$ cat config.mk
export PLATFORM = asap7
export DESIGN_NAME = score_vector_collector
export DESIGN_NICKNAME = d
export VERILOG_FILES = /design/src/rtl/score_vector_collector.sv
export SDC_FILE = /design/constraint.sdc
export NUM_CORES = 1
export LEC_CHECK = 0
export ABC_AREA = 1
export CORE_ASPECT_RATIO = 0.8
export CORE_MARGIN = 2.5
export CORE_UTILIZATION = 35
export CORNER = WC
export DETAILED_ROUTE_END_ITERATION = 7
export DONT_BUFFER_PORTS = 1
export GPL_TIMING_DRIVEN = 1
export HOLD_SLACK_MARGIN = 12.0
export PLACE_DENSITY = 0.62
export SYNTH_ARGS = -nofsm -noshare
export SYNTH_HDL_FRONTEND = slang
export SYNTH_SLANG_ARGS = --single-unit
$ cat constraint.sdc
# times in ps, capacitances in fF
create_clock -name clk -period 365 [get_ports clk]
set_clock_uncertainty 20 [all_clocks]
set_input_delay 73 -clock clk [delete_from_list [all_inputs] [get_ports clk]]
set_output_delay 73 -clock clk [all_outputs]
set_load 0.5 [all_outputs]
$ cat src/rtl/score_vector_collector.sv
// ============================================================================
// score_vector_collector: serial score beats -> parallel vector for argmax.
// Optional: SCORE_VECTOR_COLLECTOR_RELU_EN clamps negative scores at capture.
// Revision: 1.0
// ============================================================================
`default_nettype none

module score_vector_collector #(
  parameter int N_OUT  = 10,
  parameter int DATA_W = 16
) (
  input  logic                     clk,
  input  logic                     reset,
  input  logic                     in_valid,
  input  logic signed [DATA_W-1:0] in_data,
  input  logic                     in_last,
  output logic                     in_ready,
  output logic signed [DATA_W-1:0] out_data [0:N_OUT-1],
  output logic                     enable,
  input  logic                     layer_done,
  output logic                     frame_err,
  output logic [7:0]               vec_count
);

  localparam int IDX_W = (N_OUT > 1) ? $clog2(N_OUT) : 1;
  localparam logic [IDX_W-1:0] LAST_IDX = IDX_W'(N_OUT - 1);

  typedef enum logic [1:0] {
    FILL    = 2'd0,
    PRESENT = 2'd1,
    REARM   = 2'd2
  } state_t;

  state_t                     state_q;
  logic [IDX_W-1:0]           idx_q;
  logic                       ready_q;
  logic                       enable_q;
  logic                       frame_err_q;
  logic [7:0]                 vec_count_q;
  logic signed [DATA_W-1:0]   data_q [0:N_OUT-1];
  logic signed [DATA_W-1:0]   beat_d;
  logic                       accept_d;

  always_comb begin
`ifdef SCORE_VECTOR_COLLECTOR_RELU_EN
    beat_d = in_data[DATA_W-1] ? '0 : in_data;
`else
    beat_d = in_data;
`endif
  end

  assign accept_d = in_valid && ready_q;

  always_ff @(posedge clk or negedge reset) begin
    if (!reset) begin
      state_q     <= FILL;
      idx_q       <= '0;
      ready_q     <= 1'b1;
      enable_q    <= 1'b0;
      frame_err_q <= 1'b0;
      vec_count_q <= '0;
      for (int i = 0; i < N_OUT; i++) data_q[i] <= '0;
    end else begin
      case (state_q)
        FILL: begin
          if (accept_d) begin
            data_q[idx_q] <= beat_d;
            // Completion takes priority over an early in_last on the same beat.
            if (idx_q == LAST_IDX) begin
              state_q     <= PRESENT;
              idx_q       <= '0;
              ready_q     <= 1'b0;
              enable_q    <= 1'b1;
              vec_count_q <= vec_count_q + 8'd1;
              if (!in_last) frame_err_q <= 1'b1;
            end else if (in_last) begin
              idx_q       <= '0;
              frame_err_q <= 1'b1;
            end else begin
              idx_q <= idx_q + 1'b1;
            end
          end
        end
        PRESENT: begin
          if (layer_done) begin
            state_q  <= REARM;
            enable_q <= 1'b0;
          end
        end
        REARM: begin
          // Wait for done to drop so a held done cannot retire the next vector.
          if (!layer_done) begin
            state_q <= FILL;
            ready_q <= 1'b1;
          end
        end
        default: begin
          state_q  <= FILL;
          idx_q    <= '0;
          ready_q  <= 1'b1;
          enable_q <= 1'b0;
        end
      endcase
    end
  end

  assign in_ready  = ready_q & reset;
  assign enable    = enable_q;
  assign frame_err = frame_err_q;
  assign vec_count = vec_count_q;
  assign out_data  = data_q;

endmodule

`default_nettype wire

After elaboration in Yosys (flattened, before gate mapping). Index checks and enable logic that the tools add are counted.

Register bits: 177. Bits of input ports: 21. Output and inout bits: 171. Word-level logic and storage cells: 68.

$add $sub $neg: 2. $lt $le $gt $ge: 2. Eq/ne operators: 8. Muxes and demuxes: 23. Bitwise operators: 5. Reductions and logical operators: 12.

Operator list (number): 160-bit bitwise mux (1); 16-bit demux with 4-bit select (1); 16-bit 2-to-1 mux (1); 4-bit AND reduction (4); 4-bit 2-to-1 mux (3); 2-bit != test, second input constant (5); 1-bit 2-to-1 mux (9); 8-bit by 1-bit adder with 8-bit output, second input constant (1); 2-bit 2-to-1 mux (4); 4-bit case mux with 2 select lines (1); 1-bit case mux with 3 select lines (2); 2-bit case mux with 3 select lines (1); 5-bit greater-or-equal comparator, second input constant (1); 5-bit by 1-bit less-than comparator with 1-bit output, second input constant (1); 4-bit NOT with 5-bit output (1); 4-bit by 1-bit adder with 4-bit output, second input constant (1); 4-bit equality test, second input constant (1); 2-bit AND reduction (2); 1-bit NOT (3); 3-bit AND reduction (1); 2-bit by 1-bit equality test with 1-bit output, second input constant (1); 2-bit equality test, second input constant (1); 1-bit logical AND (2); 2-bit logical NOT (1); other kinds (3) (3).

Depth between registers and ports, before layout.
Word-level depth: 6. Mapped depth: 9. Mapped depth without buffers: 7.

Least setup slack after synthesis. No wires, ideal clock.

Path type: register to register. Start: register idx_q[2]. End: register vec_count_q[0] (netlist: vec_count[0]). Library setup time: 34.3 ps. Arrival: 364.0 ps. Required time: 310.7 ps. Setup slack: -53.3 ps. Stages on the path, launching flop included: 7. Path buffers: 1. Clock period less this slack: 418.3 ps. Cell sequence: DFFASRHQNx1 -> INVx1 -> NOR2x1 -> NAND2x2 -> NOR2x2 -> BUFx2 -> XOR2x2.

Longest elaborated chain between the ends: 2.

RTL lines: from (decl) (line 35) `logic [IDX_W-1:0] idx_q;`; from (signal assigned) (line 80) `idx_q <= idx_q + 1'b1;`; 4-bit equality test (line 69) `if (idx_q == LAST_IDX) begin`; 3-bit AND reduction (no line); to (signal assigned) (line 74) `vec_count_q <= vec_count_q + 8'd1;`; to (decl) (line 39) `logic [7:0] vec_count_q;`.

No other way between the ends. A chain may end at the register's enable or synchronous reset.

Worst setup path in the final report.
Start: register ready_q. End: register vec_count_q[2] (netlist: vec_count[2]).

Longest elaborated chain between the ends: 2.

RTL lines: from (decl) (line 36) `logic ready_q;`; from (signal assigned) (line 58) `ready_q <= 1'b1;`; from (signal assigned) (line 72) `ready_q <= 1'b0;`; from (signal assigned) (line 94) `ready_q <= 1'b1;`; 1-bit logical AND (line 52) `assign accept_d = in_valid && ready_q;`; 3-bit AND reduction (no line).

No other way between the ends.

==> flow_summary.toml <==
[grt]
grt_max_degree = 179
grt_pass1_wl_um = 5560
grt_use_total_pct = 7.48
globalRoute.totalOverflow = 0
grt_pass1_vias = 8268

[drt]
wl_m4_um = 544
num_vias = 9552
drc = 0
dr_wl_m3_um = 1860
via_per_inst = 6.89
ant_nets = 0
wl_um = 3980
dr.first_iter.drc_count = 200
routed.top_layer = "M5"
detail_route.wl_per_cell_um = 2.87
wl_m2_um = 1440
first_pass_iters = 4

[die]
die_w_um = 27.4
initial_utilization_pct = 35.9
dieHeight_um = 22.9
core_area_um2 = 391
rows = 65
die_area_um2 = 628
pin_count = 192

[place]
place_ws_ps = -34.0
gp_routability_congestion = 0.544
dpl.hpwl_um = 2730
placed_area_um2 = 155
port_buffers = 0

[power]
p_sw_uw = 264
leakage_uw = 2.07
power_frac_seq_pct = 32.1
internal-power_uw = 538
swShare_pct = 32.8
power_density_nw_per_um2 = 4540
clockPowerShare_pct = 62.3
vdd_drop_max_v = 0.00257
p_comb_share_pct = 5.6

[logic_synthesis]
yosysTopAreaCell = "DFFASRHQNx1"
synth_top_area_share_pct = 47.8
yosysUniqueCellTypes = 24
avgSynthCellArea_um2 = 0.146
synth.area.top_cells = "DFFASRHQNx1 (48%), NAND3x1 (13%), OAI21x1 (11%), NAND2x1 (8.8%), INVx1 (6.3%)"
synthCells = 963
seq_area_frac_synth_pct = 47.8
yosys_warnings = 1
ys_ff_latch = 177
syn-cell-area_um2 = 140

[setup_path]
required_ps = 427
cpMaxStageDelayCell = "DFFASRHQNx1"
end_kind = "flip-flop"
cp.arrival_ps = 475
critPathMaxStageDelay_ps = 93
cp_max_fo = 7
worstPathCellList = "BUFx3 > NOR2x2 > BUFx6f > NAND2x2 > NOR2x2 > BUFx6f > NAND2x2 > XOR2x2"
setup.worst_path.class = "flip-flop to flip-flop"
setup.worst_path.start_class = "flip-flop"

[hold_path]
hp-class = "input pin to flip-flop"

[clock_tree]
cts.htree.levels = 4
cts.sinks = 177
cts-root-buf = "BUFx8"
clk_latency_ps = 122
clockBufferDepth = 2
clk_pin_slew_ps = 22
tritoncts = "built"
cts_buffers = 17

[sta]
relSlewSlack_pct = 11.3
fin_setup_tns_ps = -4839
tightest_slew_ps = 284
min_period_ps = 413
finalSetupViolCount = 175
slew_viol_final = 0
finalWorstSetupSlack_ps = -47.8
grt_setup_unrepaired = "yes"
final.period_utilization_pct = 113
fin_hold_ws_ps = 10.5
hold_violations = 0
max_clock_freq_mhz = 2420

[final_layout]
fin_util_pct = 45.3
area_growth_pct = 26.4
final_cell_mix = "INVx1 (193), DFFASRHQNx1 (177), TIEHIx1 (177)"
final_nets = 1265
drive_above_1_share_pct = 21.0
final_common_cell = "INVx1"
fin_area_um2 = 177
antenna_cells = 0

[status]
outcome = "finished, violations left"
violations = "negative setup slack"

[run]
drv_cap = 0
cells by family (layout without fill, tap and decap cells):
group,Yosys count,after routing,share of synthesized area (%)
other,1,177,0.0312
and+or+nand+nor,320,320,26.3
buffers and inverters,278,396,11.0
DFF,177,177,47.8
xor gates and xnor gates,6,6,0.686
AOI/OAI and AO/OA,181,181,14.2
metal layers:
metal / vias to the layer above / global-route usage (%)
M3: 637 / 14.2
M2: 5467 / 16.1
M5: 0 / 1.96
M6: 0 / 0
M4: 138 / 4.34
M7: - / 0
M1: 3310 / -
timing repair:
action | CTS | global route
hold buffers | 26 | 12
setup buffers | 17 | 11
resized for setup | 83 | 44
setup endpoints to repair | 176 | 182
gates cloned | 7 | 6
hold endpoints to repair | 346 | 187
pin swaps | 10 | 11
worst paths after layout:
path                                    from       endpoint  slack (ps)  depth (start not counted)
worst min register to register  vec_count[6]   vec_count[6]          73                          1
min in group asynchronous              reset  out_data[151]          14                          3
worst max-delay path                 ready_q   vec_count[2]         -48                          8
worst min-delay path             in_data[14]  out_data[110]          11                          3
max in group asynchronous              reset  out_data[127]         147                          5
worst max register to register       ready_q   vec_count[2]         -48                          8
critical path: cells and delay by family (launching register included):
kind,cells,cell delay [ps]
and+or+nand+nor,4,98
DFF,1,93
xor gates and xnor gates,1,47
buffers and inverters,3,113
cells in the mapped netlist:
cell type / number
AND2x2: 9
AND3x1: 3
AND4x1: 2
AO21x1: 39
AO32x1: 1
AOI21x1: 5
AOI22x1: 1
BUFx2: 39
BUFx3: 24
BUFx4f: 2
BUFx6f: 9
DFFASRHQNx1: 177
INVx1: 201
INVx2: 3
NAND2x1: 142
NAND2x2: 3
NAND3x1: 114
NOR2x1: 41
NOR2x2: 4
NOR3x1: 2
OA21x2: 5
OAI21x1: 130
TIEHIx1: 1
XOR2x2: 6
through the flow:
step | std cells | total power [uW]
4_1_cts | 1359 | 795
6_report | 1387 | 804
5_1_grt | 1387 | 829
3_3_place_gp | 1277 | 279
3_5_place_dp | 1277 | 279
2_1_floorplan | 1139 | 288
state kept, by name, summed over array words and instances (netlist names):
signal	flops
out_data	160
enable	1
idx_q	4
ready_q	1
frame_err	1
vec_count	8
state_q	2
cell type report:
class / instances / area (um^2)
flip-flops and latches: 177 / 67.1
clock buffers: 17 / 5.31
multi-input cells: 507 / 60.1
inverters: 204 / 9.21
fillers: 1859 / 214
repair buffers: 160 / 20.4
clock inverters: 15 / 3.66
well taps: 130 / 3.79
tie cells: 177 / 7.74
power groups by stage:
stage          registers, uW  clock network [uW]  logic, uW
2_1_floorplan            265                   0       23.6
3_3_place_gp             265                   0       14.0
3_5_place_dp             265                   0       14.0
4_1_cts                  259                 505       31.7
5_1_grt                  258                 523       48.1
6_report                 258                 501       44.9
Note: power is estimated with default switching activity, not from simulation.
